<file path="config.mk">
export PLATFORM = ihp-sg13g2
export DESIGN_NAME = uart_program_loader
export DESIGN_NICKNAME = d
export VERILOG_FILES = /design/src/rtl/uart_program_loader.sv
export SDC_FILE = /design/constraint.sdc
export NUM_CORES = 1
export LEC_CHECK = 0
export BUFFER_PORTS_ARGS = -buffer_cell sg13g2_buf_2
export CORE_MARGIN = 25
export CORE_UTILIZATION = 50
export CTS_CLUSTER_SIZE = 8
export DETAILED_ROUTE_END_ITERATION = 10
export HOLD_SLACK_MARGIN = 0.06
export PLACE_DENSITY_LB_ADDON = 0.2
export SKIP_CTS_REPAIR_TIMING = 1
export SYNTH_ARGS = -nofsm -noshare
export SYNTH_HDL_FRONTEND = slang
export SYNTH_SLANG_ARGS = --single-unit
</file>
<file path="constraint.sdc">
create_clock -name clk -period 7.1 [get_ports clk]
set_clock_uncertainty 0.1 [all_clocks]
set_input_delay 0.355 -clock clk [delete_from_list [all_inputs] [get_ports clk]]
set_output_delay 0.355 -clock clk [all_outputs]
set_load 0.02 [all_outputs]
</file>
<file path="src/rtl/uart_program_loader.sv">
// uart_program_loader
//
// Receives a program image over an 8N1 UART line and writes it into the
// integrated computer's instruction memory. After the trailing checksum
// matches, the computer is released from reset and enabled.
//
// Frame: HEADER, count N (0 means 128 words), 4*N instruction bytes with
// each word sent MSB first, then one checksum byte equal to the XOR of all
// instruction bytes.
//
// Ports:
//   clk            system clock
//   rst            asynchronous active-high reset
//   rx             UART receive line (idles high, asynchronous to clk)
//   comp_rst       computer reset, active-low (0 = held in reset)
//   comp_en        computer enable, active-low (0 = running)
//   wr_instr_en    one-cycle instruction-memory write strobe
//   wr_instr_addr  instruction-memory word address
//   wr_instr       instruction word to write
//   busy           load in progress (COUNT, LOAD, CHECK)
//   done           computer released (RUN)
//   error          last load failed (ERROR)
//   words_loaded   words written in the current or last load (0..128)

module uart_program_loader #(
  parameter int unsigned CLKS_PER_BIT = 434,
  parameter logic [7:0]  HEADER       = 8'hA5
) (
  input  logic        clk,
  input  logic        rst,
  input  logic        rx,
  output logic        comp_rst,
  output logic        comp_en,
  output logic        wr_instr_en,
  output logic [6:0]  wr_instr_addr,
  output logic [31:0] wr_instr,
  output logic        busy,
  output logic        done,
  output logic        error,
  output logic [7:0]  words_loaded
);

  localparam int unsigned CNT_W = $clog2(CLKS_PER_BIT + 1);
  localparam logic [CNT_W-1:0] CNT_ZERO  = CNT_W'(1'b0);
  localparam logic [CNT_W-1:0] CNT_ONE   = CNT_W'(1'b1);
  localparam logic [CNT_W-1:0] BIT_LAST  = CNT_W'(CLKS_PER_BIT - 1);
  localparam logic [CNT_W-1:0] HALF_LAST = CNT_W'((CLKS_PER_BIT / 2) - 1);

  typedef enum logic [1:0] {
    RX_IDLE,
    RX_START,
    RX_DATA,
    RX_STOP
  } rx_state_t;

  typedef enum logic [2:0] {
    S_IDLE,
    S_COUNT,
    S_LOAD,
    S_CHECK,
    S_RUN,
    S_ERROR
  } state_t;

  // Running XOR checksum over instruction bytes.
  function automatic logic [7:0] csum_update(input logic [7:0] acc, input logic [7:0] b);
    return acc ^ b;
  endfunction

  logic             rx_meta_r;
  logic             rx_sync_r;
  rx_state_t        rx_state_r;
  logic [CNT_W-1:0] bit_cnt_r;
  logic [2:0]       bit_idx_r;
  logic [7:0]       shift_r;
  logic [7:0]       rx_byte_r;
  logic             byte_valid_r;
  logic             frame_err_r;

  state_t           state_r;
  state_t           state_next_s;
  logic [7:0]       word_total_r;
  logic [1:0]       byte_cnt_r;
  logic [23:0]      asm_r;
  logic [7:0]       csum_r;
  logic [7:0]       words_next_s;
  logic             last_word_s;

  // Two-flop synchronizer for the asynchronous rx line; resets to idle-high.
  always_ff @(posedge clk or posedge rst) begin
    if (rst) begin
      rx_meta_r <= 1'b1;
      rx_sync_r <= 1'b1;
    end else begin
      rx_meta_r <= rx;
      rx_sync_r <= rx_meta_r;
    end
  end

  // UART byte receiver: half-bit start validation, then mid-bit sampling.
  always_ff @(posedge clk or posedge rst) begin
    if (rst) begin
      rx_state_r   <= RX_IDLE;
      bit_cnt_r    <= CNT_ZERO;
      bit_idx_r    <= 3'd0;
      shift_r      <= 8'h00;
      rx_byte_r    <= 8'h00;
      byte_valid_r <= 1'b0;
      frame_err_r  <= 1'b0;
    end else begin
      byte_valid_r <= 1'b0;
      frame_err_r  <= 1'b0;
      case (rx_state_r)
        RX_IDLE: begin
          bit_cnt_r <= CNT_ZERO;
          if (!rx_sync_r) begin
            rx_state_r <= RX_START;
          end else begin
            rx_state_r <= RX_IDLE;
          end
        end
        RX_START: begin
          if (bit_cnt_r == HALF_LAST) begin
            bit_cnt_r <= CNT_ZERO;
            bit_idx_r <= 3'd0;
            // Line back high at mid-start means it was a glitch.
            if (rx_sync_r) begin
              rx_state_r <= RX_IDLE;
            end else begin
              rx_state_r <= RX_DATA;
            end
          end else begin
            bit_cnt_r <= bit_cnt_r + CNT_ONE;
          end
        end
        RX_DATA: begin
          if (bit_cnt_r == BIT_LAST) begin
            bit_cnt_r <= CNT_ZERO;
            shift_r   <= {rx_sync_r, shift_r[7:1]};
            if (bit_idx_r == 3'd7) begin
              rx_state_r <= RX_STOP;
            end else begin
              bit_idx_r <= bit_idx_r + 3'd1;
            end
          end else begin
            bit_cnt_r <= bit_cnt_r + CNT_ONE;
          end
        end
        RX_STOP: begin
          if (bit_cnt_r == BIT_LAST) begin
            bit_cnt_r  <= CNT_ZERO;
            rx_state_r <= RX_IDLE;
            if (rx_sync_r) begin
              byte_valid_r <= 1'b1;
              rx_byte_r    <= shift_r;
            end else begin
              frame_err_r <= 1'b1;
            end
          end else begin
            bit_cnt_r <= bit_cnt_r + CNT_ONE;
          end
        end
        default: begin
          rx_state_r <= RX_IDLE;
          bit_cnt_r  <= CNT_ZERO;
        end
      endcase
    end
  end

  // Word-completion helpers for the loader FSM.
  always_comb begin
    words_next_s = words_loaded + 8'd1;
    if (words_next_s == word_total_r) begin
      last_word_s = 1'b1;
    end else begin
      last_word_s = 1'b0;
    end
  end

  // Loader next-state logic, driven by received bytes and framing errors.
  always_comb begin
    state_next_s = state_r;
    case (state_r)
      S_IDLE, S_RUN, S_ERROR: begin
        if (byte_valid_r && (rx_byte_r == HEADER)) begin
          state_next_s = S_COUNT;
        end else begin
          state_next_s = state_r;
        end
      end
      S_COUNT: begin
        if (frame_err_r) begin
          state_next_s = S_ERROR;
        end else if (byte_valid_r) begin
          state_next_s = S_LOAD;
        end else begin
          state_next_s = state_r;
        end
      end
      S_LOAD: begin
        if (frame_err_r) begin
          state_next_s = S_ERROR;
        end else if (byte_valid_r && (byte_cnt_r == 2'd3) && last_word_s) begin
          state_next_s = S_CHECK;
        end else begin
          state_next_s = state_r;
        end
      end
      S_CHECK: begin
        if (frame_err_r) begin
          state_next_s = S_ERROR;
        end else if (byte_valid_r) begin
          if (rx_byte_r == csum_r) begin
            state_next_s = S_RUN;
          end else begin
            state_next_s = S_ERROR;
          end
        end else begin
          state_next_s = state_r;
        end
      end
      default: begin
        state_next_s = S_IDLE;
      end
    endcase
  end

  // Loader state, datapath and registered outputs decoded from the next state.
  always_ff @(posedge clk or posedge rst) begin
    if (rst) begin
      state_r       <= S_IDLE;
      word_total_r  <= 8'd0;
      byte_cnt_r    <= 2'd0;
      asm_r         <= 24'h000000;
      csum_r        <= 8'h00;
      comp_rst      <= 1'b0;
      comp_en       <= 1'b1;
      wr_instr_en   <= 1'b0;
      wr_instr_addr <= 7'd0;
      wr_instr      <= 32'h00000000;
      busy          <= 1'b0;
      done          <= 1'b0;
      error         <= 1'b0;
      words_loaded  <= 8'd0;
    end else begin
      state_r     <= state_next_s;
      wr_instr_en <= 1'b0;

      // Outputs follow the state being entered so they change with it.
      comp_rst <= (state_next_s == S_RUN);
      comp_en  <= (state_next_s != S_RUN);
      busy     <= (state_next_s == S_COUNT) || (state_next_s == S_LOAD) ||
                  (state_next_s == S_CHECK);
      done     <= (state_next_s == S_RUN);
      error    <= (state_next_s == S_ERROR);

      // A HEADER starts a fresh load.
      if ((state_next_s == S_COUNT) && (state_r != S_COUNT)) begin
        words_loaded <= 8'd0;
        csum_r       <= 8'h00;
        byte_cnt_r   <= 2'd0;
      end

      if (byte_valid_r && (state_r == S_COUNT)) begin
        word_total_r <= (rx_byte_r == 8'h00) ? 8'd128 : rx_byte_r;
      end

      if (byte_valid_r && (state_r == S_LOAD)) begin
        asm_r      <= {asm_r[15:0], rx_byte_r};
        csum_r     <= csum_update(csum_r, rx_byte_r);
        byte_cnt_r <= byte_cnt_r + 2'd1;
        // Fourth byte of a word: memory is written now, before the
        // checksum is known; the computer stays in reset until it is.
        if (byte_cnt_r == 2'd3) begin
          wr_instr_en   <= 1'b1;
          wr_instr_addr <= words_loaded[6:0];
          wr_instr      <= {asm_r, rx_byte_r};
          words_loaded  <= words_next_s;
        end
      end
    end
  end

endmodule

</file>
* After elaboration in Yosys (flattened, before gate mapping)
Cells that the tools add are included.
** Storage, ports and cells
- Register bits :: 131
- Latch bits :: 0
- Memory bits (writable) :: 0
- ROM bits :: 0
- Input bits :: 3
- Output and inout port bits :: 53
- Word-level logic and storage cells :: 114
- Memories :: 0
** Operators by class
- Add/sub/neg operators :: 4
- Multipliers :: 0
- Divide/modulo/power cells :: 0
- Order comparisons :: 0
- Eq/ne operators :: 27
- Shift operators :: 0
- Muxes and demuxes :: 40
- Bitwise operators :: 1
- Reductions and logical operators :: 20
** Operators with widths (count)
- $mux W8 :: 6
- $mux W3 :: 10
- $pmux W9 S3 :: 1
- $mux W9 :: 2
- $eq A8 B8 Y1 :: 2
- $eq A3 B3 Y1 const B :: 5
- $mux W2 :: 7
- $eq A3 B2 Y1 const B :: 4
- $pmux W3 S4 :: 1
- $mux W1 :: 11
- $ne A2 B2 Y1 const B :: 5
- $add A9 B1 Y9 const B :: 1
- $eq A9 B8 Y1 const B :: 1
- $eq A9 B9 Y1 const B :: 1
- $add A8 B1 Y8 const B :: 1
- $eq A8 B8 Y1 const B :: 1
- $logic_not A8 Y1 :: 1
- $pmux W2 S4 :: 1
- $reduce_and A4 Y1 :: 2
- $xor A8 B8 Y8 :: 1
- $eq A2 B2 Y1 const B :: 3
- $eq A3 B1 Y1 const B :: 2
- $logic_and A1 B1 Y1 :: 6
- $pmux W3 S2 :: 1
- other kinds (13) :: 16

* Longest topological paths before layout
Gate-level depths: netlist of run 1.
- Depth in word-level cells :: 12
- Mapped depth :: 11
- Mapped depth without buffers :: 8

* Worst setup path before layout of run 1
Ideal clock, no wire load.
- Kind :: register to register
- From :: reg words_loaded[2]
- To :: reg byte_cnt_r[1]
- Library setup time :: 0.124 ns
- Arrival :: 1.283 ns
- Required time :: 6.876 ns
- Path slack :: 5.593 ns
- Cell stages (with the launch flop) :: 11
- Buffers on the path :: 3
- Period minus slack after synthesis :: 1.507 ns
- Path through :: dfrbpq_1 > buf_8 > and4_2 > and3_1 > buf_8 > mux2_1 > a22oi_1 > a21oi_2 > inv_4 > buf_8 > a21oi_2
** On the way
- Word-level cells in the longest chain between the ends :: 10
** RTL lines
- start, declared :: line 40 : output logic [7:0] words_loaded
- start signal, assigned :: line 279 : words_loaded <= words_next_s;
- $add A8 B1 Y8 :: line 173 : words_next_s = words_loaded + 8'd1;
- $eq A8 B8 Y1 :: line 174 : if (words_next_s == word_total_r) begin
- $mux W1 :: line 174
- $logic_and A1 B1 Y1 :: line 204 : end else if (byte_valid_r && (byte_cnt_r == 2'd3) && last_word_s) begin
- $mux W3 :: line 204
- $mux W3 :: line 202 : if (frame_err_r) begin
- $pmux W3 S4 :: line 184 : case (state_r)
- via state_next_s[0] :: line 81 : state_t state_next_s;
- $eq A3 B1 Y1 :: line 259 : if ((state_next_s == S_COUNT) && (state_r != S_COUNT)) begin
- $logic_and A1 B1 Y1 :: line 259
- $reduce_bool A2 Y1 (no source line)
- end signal, assigned :: line 272 : byte_cnt_r <= byte_cnt_r + 2'd1;
- end, declared :: line 83 : logic [1:0] byte_cnt_r;
The timed path passes the listed nets, and every way through them passes these cells.
A chain may end at the register's enable or synchronous reset.

* Worst setup path in the final report of run 1
- From :: reg byte_valid_r
- To :: reg csum_r[5]
** On the way
- Word-level cells in the longest chain between the ends :: 8
- Elaborated cells on any way between the ends :: 16
- Those cells by class :: eq/ne: 1; mux: 9; reduce/logical: 6
** RTL lines
- start, declared :: line 77 : logic byte_valid_r;
- start signal, assigned :: line 108 : byte_valid_r <= 1'b0;
- start signal, assigned :: line 111 : byte_valid_r <= 1'b0;
- start signal, assigned :: line 154 : byte_valid_r <= 1'b1;
- $logic_and A1 B1 Y1 (2 in a row) :: line 204
- $mux W3 :: line 204
- $mux W3 :: line 202
- $pmux W3 S4 :: line 184
- $eq A3 B1 Y1 :: line 259
- $logic_and A1 B1 Y1 :: line 259
- $reduce_bool A2 Y1 (no source line)
- end signal, assigned :: line 271 : csum_r <= csum_update(csum_r, rx_byte_r);
- end, declared :: line 85 : logic [7:0] csum_r;
Parallel ways exist; a longest one is shown, timed or not.

==> results of run 1 <==
-- report_power, final --
| part | internal [mW] | switching (mW) |
|---|---|---|
| Combinational | 0.0116 | 0.0200 |
| Clock | 0.668 | 0.267 |
| Sequential | 1.01 | 0.00837 |
-- layer usage --
metal,vias up,share of wire,wire [um]
Metal1,2121,-,-
Metal2,1858,0.57,10200
Metal3,49,0.42,7500
Metal4,0,0.018,333
Metal5,-,0,0
-- final timing paths --
kind                            cells after the start         start  slack, ns          endpoint
worst min register to register                      0     rx_meta_r       0.09         rx_sync_r
max in group asynchronous                           8           rst       5.37  wr_instr_addr[4]
worst min-delay path                                0     rx_meta_r       0.09         rx_sync_r
min in group asynchronous                           2           rst       0.15       wr_instr[8]
worst max-delay path                               10  byte_valid_r       4.99         csum_r[5]
worst max register to register                     10  byte_valid_r       4.99         csum_r[5]
-- registers in the layout (all words and copies together), names as in the netlist --
| register | flops |
|---|---|
| state_r | 3 |
| bit_idx_r | 3 |
| rx_state_r | 2 |
| byte_cnt_r | 2 |
| csum_r | 8 |
| bit_cnt_r | 9 |
| done | 1 |
| frame_err_r | 1 |
| rx_meta_r | 1 |
| wr_instr_addr | 7 |
| words_loaded | 8 |
| comp_en | 1 |
| byte_valid_r | 1 |
| wr_instr_en | 1 |
| wr_instr | 32 |
| word_total_r | 8 |
| asm_r | 24 |
| shift_r | 8 |
| error | 1 |
| busy | 1 |
| rx_sync_r | 1 |
| rx_byte_r | 8 |
-- cell usage after synthesis --
master	instances	share of area
sg13g2_nor4_2	2	0.0039
sg13g2_buf_4	4	0.0053
sg13g2_a221oi_1	6	0.0079
sg13g2_nand2b_1	10	0.0082
sg13g2_buf_8	8	0.017
sg13g2_a21oi_1	15	0.012
sg13g2_and3_1	4	0.0046
sg13g2_nor2b_1	4	0.0033
sg13g2_a21oi_2	11	0.014
sg13g2_nand3_1	19	0.016
sg13g2_nor4_1	3	0.0030
sg13g2_or2_1	10	0.0082
sg13g2_nor3_2	1	0.0015
sg13g2_xor2_1	6	0.0079
sg13g2_xnor2_1	7	0.0092
sg13g2_nand2_1	42	0.028
sg13g2_and2_1	11	0.0090
sg13g2_and4_2	1	0.0015
sg13g2_or3_1	2	0.0023
sg13g2_mux2_1	97	0.16
sg13g2_nand4_1	11	0.011
sg13g2_inv_1	19	0.0094
sg13g2_buf_2	15	0.012
sg13g2_nor2b_2	2	0.0023
sg13g2_buf_1	14	0.0092
sg13g2_nor3_1	4	0.0033
sg13g2_inv_4	2	0.0020
sg13g2_o21ai_1	19	0.016
sg13g2_dfrbpq_1	131	0.58
sg13g2_a22oi_1	6	0.0059
sg13g2_and4_1	4	0.0053
sg13g2_nand3b_1	2	0.0023
sg13g2_a21o_1	4	0.0046
sg13g2_nor2_1	20	0.013
-- per-stage QoR --
| step | hold slack, ns | setup slack, ns | util | std cells | power (mW) |
|---|---|---|---|---|---|
| after CTS | -0.0137 | 5.01 | 0.610 | 634 | 2.00 |
| after global routing | 0.0953 | 4.83 | 0.611 | 635 | 2.04 |
| final | 0.0926 | 4.99 | 0.611 | 635 | 1.99 |
| after global placement | 0.0841 | 5.05 | 0.538 | 582 | 1.06 |
| after floorplan | 0.0836 | 4.20 | - | 516 | 1.06 |
| after detailed placement | 0.0877 | 4.98 | 0.538 | 582 | 1.06 |
-- worst max-delay path, cell delays in order, from the launching register on --
cell,delay [ns]
sg13g2_dfrbpq_1,0.20
sg13g2_nor2b_2,0.15
sg13g2_nand4_1,0.41
sg13g2_inv_4,0.11
sg13g2_o21ai_1,0.08
sg13g2_nor4_2,0.20
sg13g2_a21oi_2,0.13
sg13g2_inv_4,0.03
sg13g2_buf_1,0.17
sg13g2_buf_1,0.28
sg13g2_a21oi_2,0.10
-- cell type report --
class | count | area (um^2)
clock buffer | 49 | 1500
clock inverter | 3 | 16.3
multi-input combinational | 323 | 4010
timing repair buffer | 108 | 893
inverter | 21 | 125
fill | 1052 | 8270
sequential | 131 | 6420
-- cell families after synthesis --
kind of cell	count (synthesis)	share of synthesized area
XOR/XNOR	13	0.0171
multiplexers	97	0.159
AO/OA/AOI/OAI	61	0.0608
flip-flops	131	0.581
AND/OR/NAND/NOR	152	0.126
buffers and inverters	62	0.0552
==> results.md, run 1 <==
- Entering global routing, the biggest net connects 17 pins.
- Setup repair after global routing left no endpoint under its margin.
- For this run, the register share of the synthesized area comes to 0.581.
- The maximum level of the CTS H-tree is 5.
- The run finished, with violations left.
- TritonCTS built the clock tree.
- In this run the core area contains 38 standard-cell rows.
- Detailed placement finished with a half-perimeter wire length of between 10,000 and 15,000 um.
- The checks that failed: fanout limit.
- The detailed-route wire length is between 15,000 and 20,000 um.
- The final max-slew violation count is 0.
- The top-level port count is 56.
- The number of antenna violations at the first check in global routing is 0.
- Counting the buffers created by CTS gives 49.
- The worst-case headroom to the max-slew limit is 0.824.
- Setup violations remaining at the end of the flow were counted as 0.
- In the global route stage, Metal4 resource usage came out at 0.000225.
- The netlist uses 34 different library cells.
- The layout overhead on the synthesized area is 17.5%.
- The worst setup path is captured at a flip-flop.
- For the worst setup path, the data required time is between 7 and 8 ns.
- The congestion estimate from routability-driven global placement came to around 0.50.
- The category of the most critical setup path is reg2reg.
- The number of nets handed over by synthesis was about 520.
- The clock reaches the later pin of the worst-skew pair after approximately 0.37 ns.
- Based on the critical path, the design can be clocked at up to about 0.47 GHz.
- The first global-routing pass estimated between 20,000 and 30,000 um of wire.
- Synthesis produced a netlist whose cell count is just over 500.
- IR analysis of the VDD net gives a maximum drop of between 1 and 1.5 mV.
- The cell area after technology mapping is ~11,000 um^2.
- Averaged over all synthesized cells, the footprint is ~21 um^2.
- The routed wirelength normalized by instance count is between 20 and 30 um.
- The count of buffers inserted at the top-level ports is 55.
- The post-route setup TNS is 0 ns.
- In this run the clock root is driven by a sg13g2_buf_8.
- The combined global-route utilization of all metal layers is 0.0633.
- The arrival time at the worst endpoint is ~2.2 ns.
- The first-pass iteration count of the detailed router is 4.
- The min-delay analysis places its worst path in the category reg2reg.
- After the first detailed-routing iteration, the DRC count stood at 217.
- The clock slew seen by the registers of the worst setup and hold paths is around 0.02 ns.
- The layer flagged by global routing as most heavily used is Metal2.
- For this configuration, the core starts out at a cell density of 0.520.
- The die is 199 um wide.
- The die is 199 um tall.
- For this run, global-route usage on Metal3 was measured as 0.0943.
- The total area inside the core boundary comes to about 21,000 um^2.
- The power density of the placed cells is around 150 nW/um^2.
- The die area is just under 40,000 um^2.
- The remaining design rule violation count is 0.
- The fraction of final layout cells with drive strength greater than 1 is 0.194.
- Leaving out fill and tap cells, the most frequent cell in the layout is sg13g2_dfrbpq_1.
- The final critical path time including I/O delays and setup is approximately 2.1 ns.
- The count of nets left with antenna violations once routing finished came out at 0.
- At the end of the flow, the number of nets in the layout was about 640.
- The number of global-route vias before repair was approximately 4,200.
- Max-cap violations in this run came to 0.
- The placed instances occupy a cell area of 11,400 um^2.
- The tree built by TritonCTS fans out to 131 sinks.
- After detailed routing, the number of vias per cell comes to 6.34.
- The number of antenna diodes in the final layout is 0.
- The maximum net fanout on the critical path is 8.
- The startpoint kind of the worst setup timing path is a flip-flop.
- At the pin with the least slew margin, the transition time is ~0.44 ns.
- The routed layout has around 4,000 vias.
- Of the available clock period, the critical path in the final layout requires 0.298.
- The max-fanout violation count is 1.
- Summed over all layers, the global routing overflow is 0.
- The library cells used most frequently in the layout, excluding fill and tap cells, are sg13g2_dfrbpq_1, sg13g2_mux2_1, sg13g2_buf_2, sg13g2_buf_1, sg13g2_nand2_1.
- In this run, synthesis produced a sequential element count of between 100 and 150.
- The final hold violation count is 0.
- The finished cells cover ~13,000 um^2.
- The flow inserted 0 tap cells.
- For this run, the number of Yosys warnings is 1.
- For this run, global-route usage on Metal2 was measured as 0.167.
- In this run the deepest clock path goes through 3 buffers.
- The leakage dissipation is 613 nW.
Power figures use the tool's default switching activity.
==> run 2, diff against run 1 <==
==> constraint.sdc (replaced) <==
create_clock -name clk -period 2.2 [get_ports clk]
set_clock_uncertainty 0.1 [all_clocks]
set_input_delay 0.11 -clock clk [delete_from_list [all_inputs] [get_ports clk]]
set_output_delay 0.11 -clock clk [all_outputs]
set_load 0.02 [all_outputs]
==> run 2 against run 1 <==
Compared with the run above: the run still ends with fanout limit unresolved; clock-buffer cell count stayed put; wire length is 0.32% lower; maximum frequency is 20% higher; hold slack worse by 0.0018 ns; sequential cell count stayed put; global-route usage hardly changed; register-to-register slack worse by 4.5 ns; via count is 1.3% higher; highest routed layer unchanged; critical path depth is 3 lower; power grew to 3.2 times the previous value.
==> results.md, run 2 (same netlist as run 1, synthesis figures left out) <==
- The flow ran to the end, but the final reports show violations.
- The final reports fail on fanout limit.
- The count of antenna-violating nets left after detailed routing is 0.
- The placed instances occupy a cell area of 11,500 um^2.
- The critical path required time is roughly 2.3 ns.
- The initial utilization of the core area, before any placement, comes to 0.520.
- Counting I/O delays and the setup requirement, the final critical path takes 1.76 ns.
- The number of global-route vias before repair is roughly 4,300.
- Dividing total power by cell area gives a power density of around 490 nW/um^2.
- The worst setup path is launched from a flip-flop.
- Of the total power, the share spent switching nets is 0.149.
- CTS built an H-tree with a depth of 5.
- The maximum number of pins on one net before global-route repair is 17.
- Measured along the y axis, the die boundary spans just under 200 um.
- For this run, the detailed router's first-pass iteration total came to 4.
- The internal power consumption is 5.46 mW.
- The clock tree from TritonCTS is built.
- In this run the count of I/O pins placed on the die edge is 56.
- After routing the design area is about 13,000 um^2.
- The remaining design rule violation count is 0.
- The layout overhead on the synthesized area is 17.9%.
- Measured against its own limit, the worst slew margin works out to 0.835.
- The share of total power dissipated in combinational logic is 0.016.
- The weighted congestion reported at the end of routability-driven placement is between 0.5 and 0.6.
- The number of maximum-capacitance violations is 0.
- Across the VDD grid, the largest voltage drop is about 5.1 mV.
- The maximum net fanout on the critical path is 8.
- Row generation in the floorplan step produced 38 rows.
- Leaving out fill and tap cells, the most frequent cells in the layout are sg13g2_dfrbpq_1, sg13g2_mux2_1, sg13g2_buf_2, sg13g2_buf_1, sg13g2_nand2_1.
- Measured along the x axis, the die boundary spans 199 um.
- The number of antenna diodes in the final layout is 0.
- Dividing the detail-routed via count by the number of cells gives between 6 and 7.
- The final standard cell utilization of the core is 0.613.
- Setup total negative slack on the finished layout was measured at 0 ns.
- For the pin with the worst max-slew slack, the measured transition is 0.414 ns.
- The number of antenna violations at the first check in global routing is 0.
- Setup repair after global routing left no endpoint under its margin.
- The clock buffer count from CTS is 49.
- Setup violations remaining at the end of the flow were counted as 0.
- The leading cell type in the layout, fill and taps excluded is sg13g2_dfrbpq_1.
- Dividing the detail-routed wire length by the instance count gives ~28 um.
- The category of the worst setup path capture point is a flip-flop.
- Summed over all layers, the global routing overflow is 0.
- The maximum operating frequency is roughly 0.57 GHz.
- The largest registers in the layout are wr_instr (32), asm_r (24), bit_cnt_r (9).
- The max-fanout violation count is 1.
- The number of tap instances is 0.
- The category of the most critical setup path is reg2reg.
- For flop-to-flop paths, the worst setup slack is approximately 0.44 ns.
- The proportion of power drawn by flip-flops and latches is 0.514.
- The arrival time at the worst endpoint is about 1.9 ns.
- The detailed-route wire length is 18,000 um.
- The HPWL reported at the end of detailed placement is between 10,000 and 15,000 um.
- The final layout net count is roughly 640.
- The first global-routing pass estimated 29,000 um of wire.
- The total via count after detailed routing is just over 4,000.
- The net switching component of the power is ~950 uW.
- The die area is just under 40,000 um^2.
- Of the available clock period, the critical path in the final layout requires 0.800.
- The register with the most flip-flops in the layout has 32 of them.
- The share of total power dissipated in the clock network is 0.470.
- In the final layout, the share of cells above drive strength 1 is 0.196.
- The class of the most critical hold timing path is reg2reg.
- The largest register by flop count is wr_instr.
- The clock latency at the later pin of the worst-skew pair is 0.37 ns.
- Fill cells in the final layout number 1,031.
- After the first detailed-routing iteration, the DRC count stood at 188.
- The count of buffers inserted at the top-level ports is 55.
- The count of clock tree sinks is roughly 130.
- The buffer type at the clock tree root is sg13g2_buf_8.
- The final hold violation count is 0.
- In this run the static leakage power is around 610 nW.
- No sink is reached through more buffers than the 3 on the longest clock path.
- For this run, the total global-route usage over all layers was measured as 0.0635.
- The final max-slew violation count is 0.
- The core region is 21,200 um^2.
- The clock slew seen by the registers of the worst setup and hold paths is 0.03 ns.
run 2: path summary, 6_finish.rpt:
check                        startpoint      endpoint  cells after the start
hold / removal                rx_meta_r     rx_sync_r                      0
hold reg to reg               rx_meta_r     rx_sync_r                      0
setup reg to reg           byte_valid_r   wr_instr[8]                      7
min in group asynchronous           rst  rx_byte_r[1]                      3
max in group asynchronous           rst          busy                      6
setup / recovery           byte_valid_r   wr_instr[8]                      7
run 2: power by group through the flow:
stage	clock network, mW	registers (mW)	logic [mW]
after floorplan	0	3.31	0.101
after global placement	0	3.32	0.0993
after detailed placement	0	3.32	0.101
after CTS	3.04	3.29	0.101
after global routing	3.17	3.30	0.115
final	3.02	3.30	0.102
run 2: through the flow:
step / hold slack (ns) / power, mW / std cells / setup slack (ns)
global route: 0.100 / 6.58 / 639 / 0.298
finish: 0.0908 / 6.41 / 639 / 0.439
detailed placement: 0.0842 / 3.42 / 585 / 0.446
global placement: 0.0838 / 3.42 / 585 / 0.467
CTS: -0.256 / 6.44 / 637 / 0.426
floorplan: 0.0608 / 3.41 / 516 / 0.636
run 2: per-layer routing:
metal / track usage / up-vias / wire [um]
Metal1: - / 2144 / -
Metal4: 0 / 0 / 363
Metal5: 0 / - / 0
Metal2: 0.164 / 1867 / 9960
Metal3: 0.0976 / 70 / 7650
run 2: area by class of cell:
class	instances	area, um^2	area share
Clock inverter	3	16.3	0.00126
Multi-Input combinational cell	323	4010	0.308
Timing Repair Buffer	112	933	0.0717
Sequential cell	131	6420	0.493
Inverter	21	127	0.00976
Clock buffer	49	1500	0.116
run 2: worst max-delay path, stage by stage, from the launching register on:
cell and delay [ns]:
sg13g2_dfrbpq_1 0.22, sg13g2_nor2b_2 0.17, sg13g2_nand4_1 0.22, sg13g2_buf_1 0.21
sg13g2_buf_1 0.18, sg13g2_buf_1 0.16, sg13g2_buf_1 0.21, sg13g2_mux2_1 0.18
==> run 3, diff against run 2 <==
--- a/config.mk
+++ b/config.mk
@@ -5,6 +5,7 @@
 export SDC_FILE = /design/constraint.sdc
 export NUM_CORES = 1
 export LEC_CHECK = 0
+export ABC_AREA = 1
 export BUFFER_PORTS_ARGS = -buffer_cell sg13g2_buf_2
 export CORE_MARGIN = 25
 export CORE_UTILIZATION = 50
==> constraint.sdc (replaced) <==
create_clock -name clk -period 1.5 [get_ports clk]
set_clock_uncertainty 0.1 [all_clocks]
set_input_delay 0.075 -clock clk [delete_from_list [all_inputs] [get_ports clk]]
set_output_delay 0.075 -clock clk [all_outputs]
set_load 0.02 [all_outputs]
==> run 3 against run 2 <==
Compared with the run above: the run ends with fanout limit, setup timing unresolved; wire length up 1.8%; combinational power rose to 3.5 times the previous value; maximum frequency up 9.8%; global-route usage up 0.18 points; sequential cell count unchanged; clock power up 46%; die area down 4.1%; via count up 10%; power up 52%; critical path depth up 11; critical endpoint is now words_loaded[5].
==> results.md, run 3 <==
- The flow ran to the end, but the final reports show violations.
- The final reports fail on fanout limit, setup timing.
- The diode insertion count for antenna repair is 0.
- Dividing total power by cell area gives a power density of 747 nW/um^2.
- Dividing the detail-routed wire length by the instance count gives approximately 23 um.
- The arrival time at the worst endpoint is about 1.7 ns.
- Across all hold checks on the routed design, the worst slack comes to a little under 0.09 ns.
- In this run, synthesis produced a sequential element count of 131.
- Dividing the detail-routed via count by the number of cells gives between 5 and 6.
- The die is around 190 um tall.
- Detailed placement ended at an HPWL of 13,500 um.
- The number of global-route vias before repair is 4,686.
- The setup slack of the most critical reg-to-reg path is -0.10 ns.
- Derived from the worst setup path, the maximum achievable clock frequency is roughly 0.62 GHz.
- The clock tree from TritonCTS is built.
- The number of clock buffers added by TritonCTS is around 50.
- Of the total power, the share spent switching nets is 0.161.
- The clock tree synthesis step divided the H-tree into 5 levels.
- Once detail routing completed, the nets flagged for antenna violations numbered 0.
- The fraction of final layout cells with drive strength greater than 1 is 0.196.
- The most frequently used cell type in the post-synthesis netlist is sg13g2_dfrbpq_1.
- At the end of the flow the core is filled with cells to 0.651.
- The detailed-routed wire length on Metal3 is between 7000 and 8000 um.
- The slew at the pin closest to its max-slew limit is 0.253 ns.
- The biggest area contributor in the post-synthesis netlist is sg13g2_dfrbpq_1.
- The combined global-route utilization of all metal layers is 0.0653.
- The number of maximum-capacitance violations is 0.
- Averaged over all synthesized cells, the footprint is 17.4 um^2.
- The row count is 37.
- For this configuration, the core starts out at a cell density of 0.520.
- The clock latency at the later pin of the worst-skew pair is roughly 0.36 ns.
- In this run, distinct cell masters in the synthesized netlist total 28.
- In the layout the commonest cells are sg13g2_dfrbpq_1, sg13g2_nand2_1, sg13g2_buf_1, sg13g2_inv_1, sg13g2_buf_2.
- Setup repair after global routing could not meet its margin everywhere.
- The buffer type at the clock tree root is sg13g2_buf_8.
- The class of the most critical hold timing path is in2reg.
- The die area is 37,800 um^2.
- The number of cells on the worst reg-to-reg path is 18.
- The startpoint kind of the worst setup timing path is a flip-flop.
- The final setup slack of the worst path is -0.104 ns.
- The finished cells cover roughly 13,000 um^2.
- The register with the most flip-flops in the layout has 32 of them.
- The worst-case headroom to the max-slew limit is 0.899.
- Summing all multi-input logic gate instances after layout gives about 3300 um^2.
- The sum of routed wire segments on Metal2 is around 10,000 um.
- The internal power consumption is about 8.2 mW.
- The relative contribution of the clock network to total power is 0.453.
- The proportion of power drawn by flip-flops and latches is 0.510.
- In the routed design, unresolved DRC markers number 0.
- The commonest cells after synthesis are sg13g2_dfrbpq_1, sg13g2_nand2_1, sg13g2_inv_1.
- The register area is roughly 6400 um^2.
- Routability-driven placement finished with a final weighted congestion of 0.485.
- The routed length on Metal4 is between 300 and 400 um.
- The combinational fraction of design power is 0.036.
- The category of the worst setup path capture point is a flip-flop.
- Among all flip-flop cells after synthesis, the most frequent one is sg13g2_dfrbpq_1.
- The final hold violation count came to 0.
- The largest registers in the layout are wr_instr (32), asm_r (24), bit_cnt_r (9).
- The source of the worst hold timing path is rx.
- The total via count after detailed routing is around 4,500.
- The net switching component of the power is 1.57 mW.
- Power comes to slightly below 10 mW.
- In the post-synthesis netlist, the biggest area contributors are sg13g2_dfrbpq_1, sg13g2_nand2_1, sg13g2_o21ai_1.
- The number of DRC markers after the initial detailed-route iteration is between 200 and 250.
- During placement, the flow inserted port buffers numbering 55.
- Clock-pin slew was measured on the worst setup and hold paths at 0.02 ns.
- The core region is 20,100 um^2.
- At the worst endpoint, the required time is 1.63 ns.
- The area growth from synthesis to layout is 25.2%.
- The fill cell total of the finished layout is approximately 990.
- Along the worst path, the maximum fanout reaches 8.
- The leading cell type in the layout, fill and taps excluded is sg13g2_dfrbpq_1.
- For this run, the number of Yosys warnings is 1.
- Summing every instance area after synthesis gives between 10,000 and 15,000 um^2.
- In this run the count of I/O pins placed on the die edge is 56.
- Summed over all layers, the global routing overflow is 0.
- The leakage dissipation is 533 nW.
- The category of the most critical setup path is reg2reg.
- The first-pass GRT wire length is around 30,000 um.
- The max-fanout violation count is 1.
- The final layout net count is just under 800.
- The setup-violating endpoint count in the final report is 19.
- The proportion of netlist area held by the largest area contributor is 0.615.
- The largest register by flop count is wr_instr.
- The synthesized net count is 603.
- Counting along the longest clock path gives a buffer depth of 3.
- The worst hold path depth is 3.
- The die outline width is slightly below 200 um.
- The post-route setup TNS is -1.67 ns.
- The final max-slew violation count is 0.
- Across the VDD grid, the largest voltage drop is ~11 mV.
- The area of placed instances is roughly 11,000 um^2.
- The first-pass iteration count of the detailed router is 4.
- The number of antenna violations at the first check in global routing is 0.
- The detailed-route wire length is around 18,000 um.
- The endpoint identified for the worst register-to-register timing path is words_loaded[5].
- The routed design could run at a clock period as short as 1.60 ns.
- The synthesized netlist cell count is 600.
- Entering global routing, the biggest net connects 17 pins.
- The startpoint identified for the worst register-to-register timing path is words_loaded[1].
- The final clock period utilization by the worst path is 1.07.
- The fraction of the yosys area taken by sequential cells is 0.615.
- The count of clock tree sinks is ~130.
- The path with the worst hold slack has its endpoint at rx_meta_r.
- The flow inserted 0 tap cells.
-- run 3: critical path: stages, from the launching register on --
cell and delay [ns]:
sg13g2_dfrbpq_2 0.19, sg13g2_buf_4 0.10, sg13g2_nand4_1 0.11, sg13g2_buf_2 0.12
sg13g2_nand2_1 0.06, sg13g2_nand2_1 0.05, sg13g2_nand2_1 0.04, sg13g2_nand2_1 0.06
sg13g2_nor2_2 0.06, sg13g2_nand2_1 0.07, sg13g2_nor2_2 0.06, sg13g2_nand2_2 0.05
sg13g2_nand2_2 0.03, sg13g2_nand2_2 0.05, sg13g2_nand2_2 0.04, sg13g2_nand2_2 0.08
sg13g2_buf_8 0.11, sg13g2_nand3_1 0.04, sg13g2_nand2_1 0.05
-- run 3: cells by family (layout without fill, tap and decap cells) --
group,after synthesis,in the layout,share of synthesized area
compound gates,96,96,0.0844
xor+xnor,14,14,0.0195
buf+inv,100,284,0.0731
flops,131,131,0.615
mux,8,8,0.0139
simple gates,251,251,0.194
-- run 3: cell type report --
class,count,area share
Timing Repair Buffer,157,0.107
Clock buffer,50,0.116
Clock inverter,3,0.00125
Inverter,74,0.0319
Multi-Input combinational cell,369,0.253
Sequential cell,131,0.492
-- run 3: how the worst max path moves through the flow --
stage                                  to  slack [ns]       startpoint
after floorplan           words_loaded[6]       -0.17  words_loaded[0]
after global placement    words_loaded[4]       -0.03  words_loaded[2]
after detailed placement        csum_r[4]       -0.12  words_loaded[2]
after CTS                 words_loaded[5]       -0.13  words_loaded[2]
after global routing      words_loaded[0]       -0.22  words_loaded[1]
final                     words_loaded[5]       -0.10  words_loaded[1]
-- run 3: routing by layer --
| layer | part of all wire | up-vias | global-route usage |
|---|---|---|---|
| Metal5 | 0 | - | 0 |
| Metal4 | 0.021 | 0 | 0 |
| Metal3 | 0.43 | 64 | 0.102 |
| Metal2 | 0.55 | 2013 | 0.166 |
| Metal1 | - | 2412 | - |
-- run 3: power by group through the flow --
| stage | Clock (mW) | Combinational (mW) | Sequential, mW |
|---|---|---|---|
| 6_report | 4.42 | 0.354 | 4.98 |
| 5_1_grt | 4.64 | 0.402 | 4.99 |
| 4_1_cts | 4.47 | 0.338 | 4.97 |
| 3_5_place_dp | 0 | 0.331 | 5.01 |
| 3_3_place_gp | 0 | 0.316 | 5.00 |
| 2_1_floorplan | 0 | 0.260 | 4.98 |
-- run 3: through the flow --
step | cells | setup WS [ns]
floorplan | 600 | -0.170
global placement | 724 | -0.0321
detailed placement | 724 | -0.118
CTS | 777 | -0.132
global route | 784 | -0.222
finish | 784 | -0.104
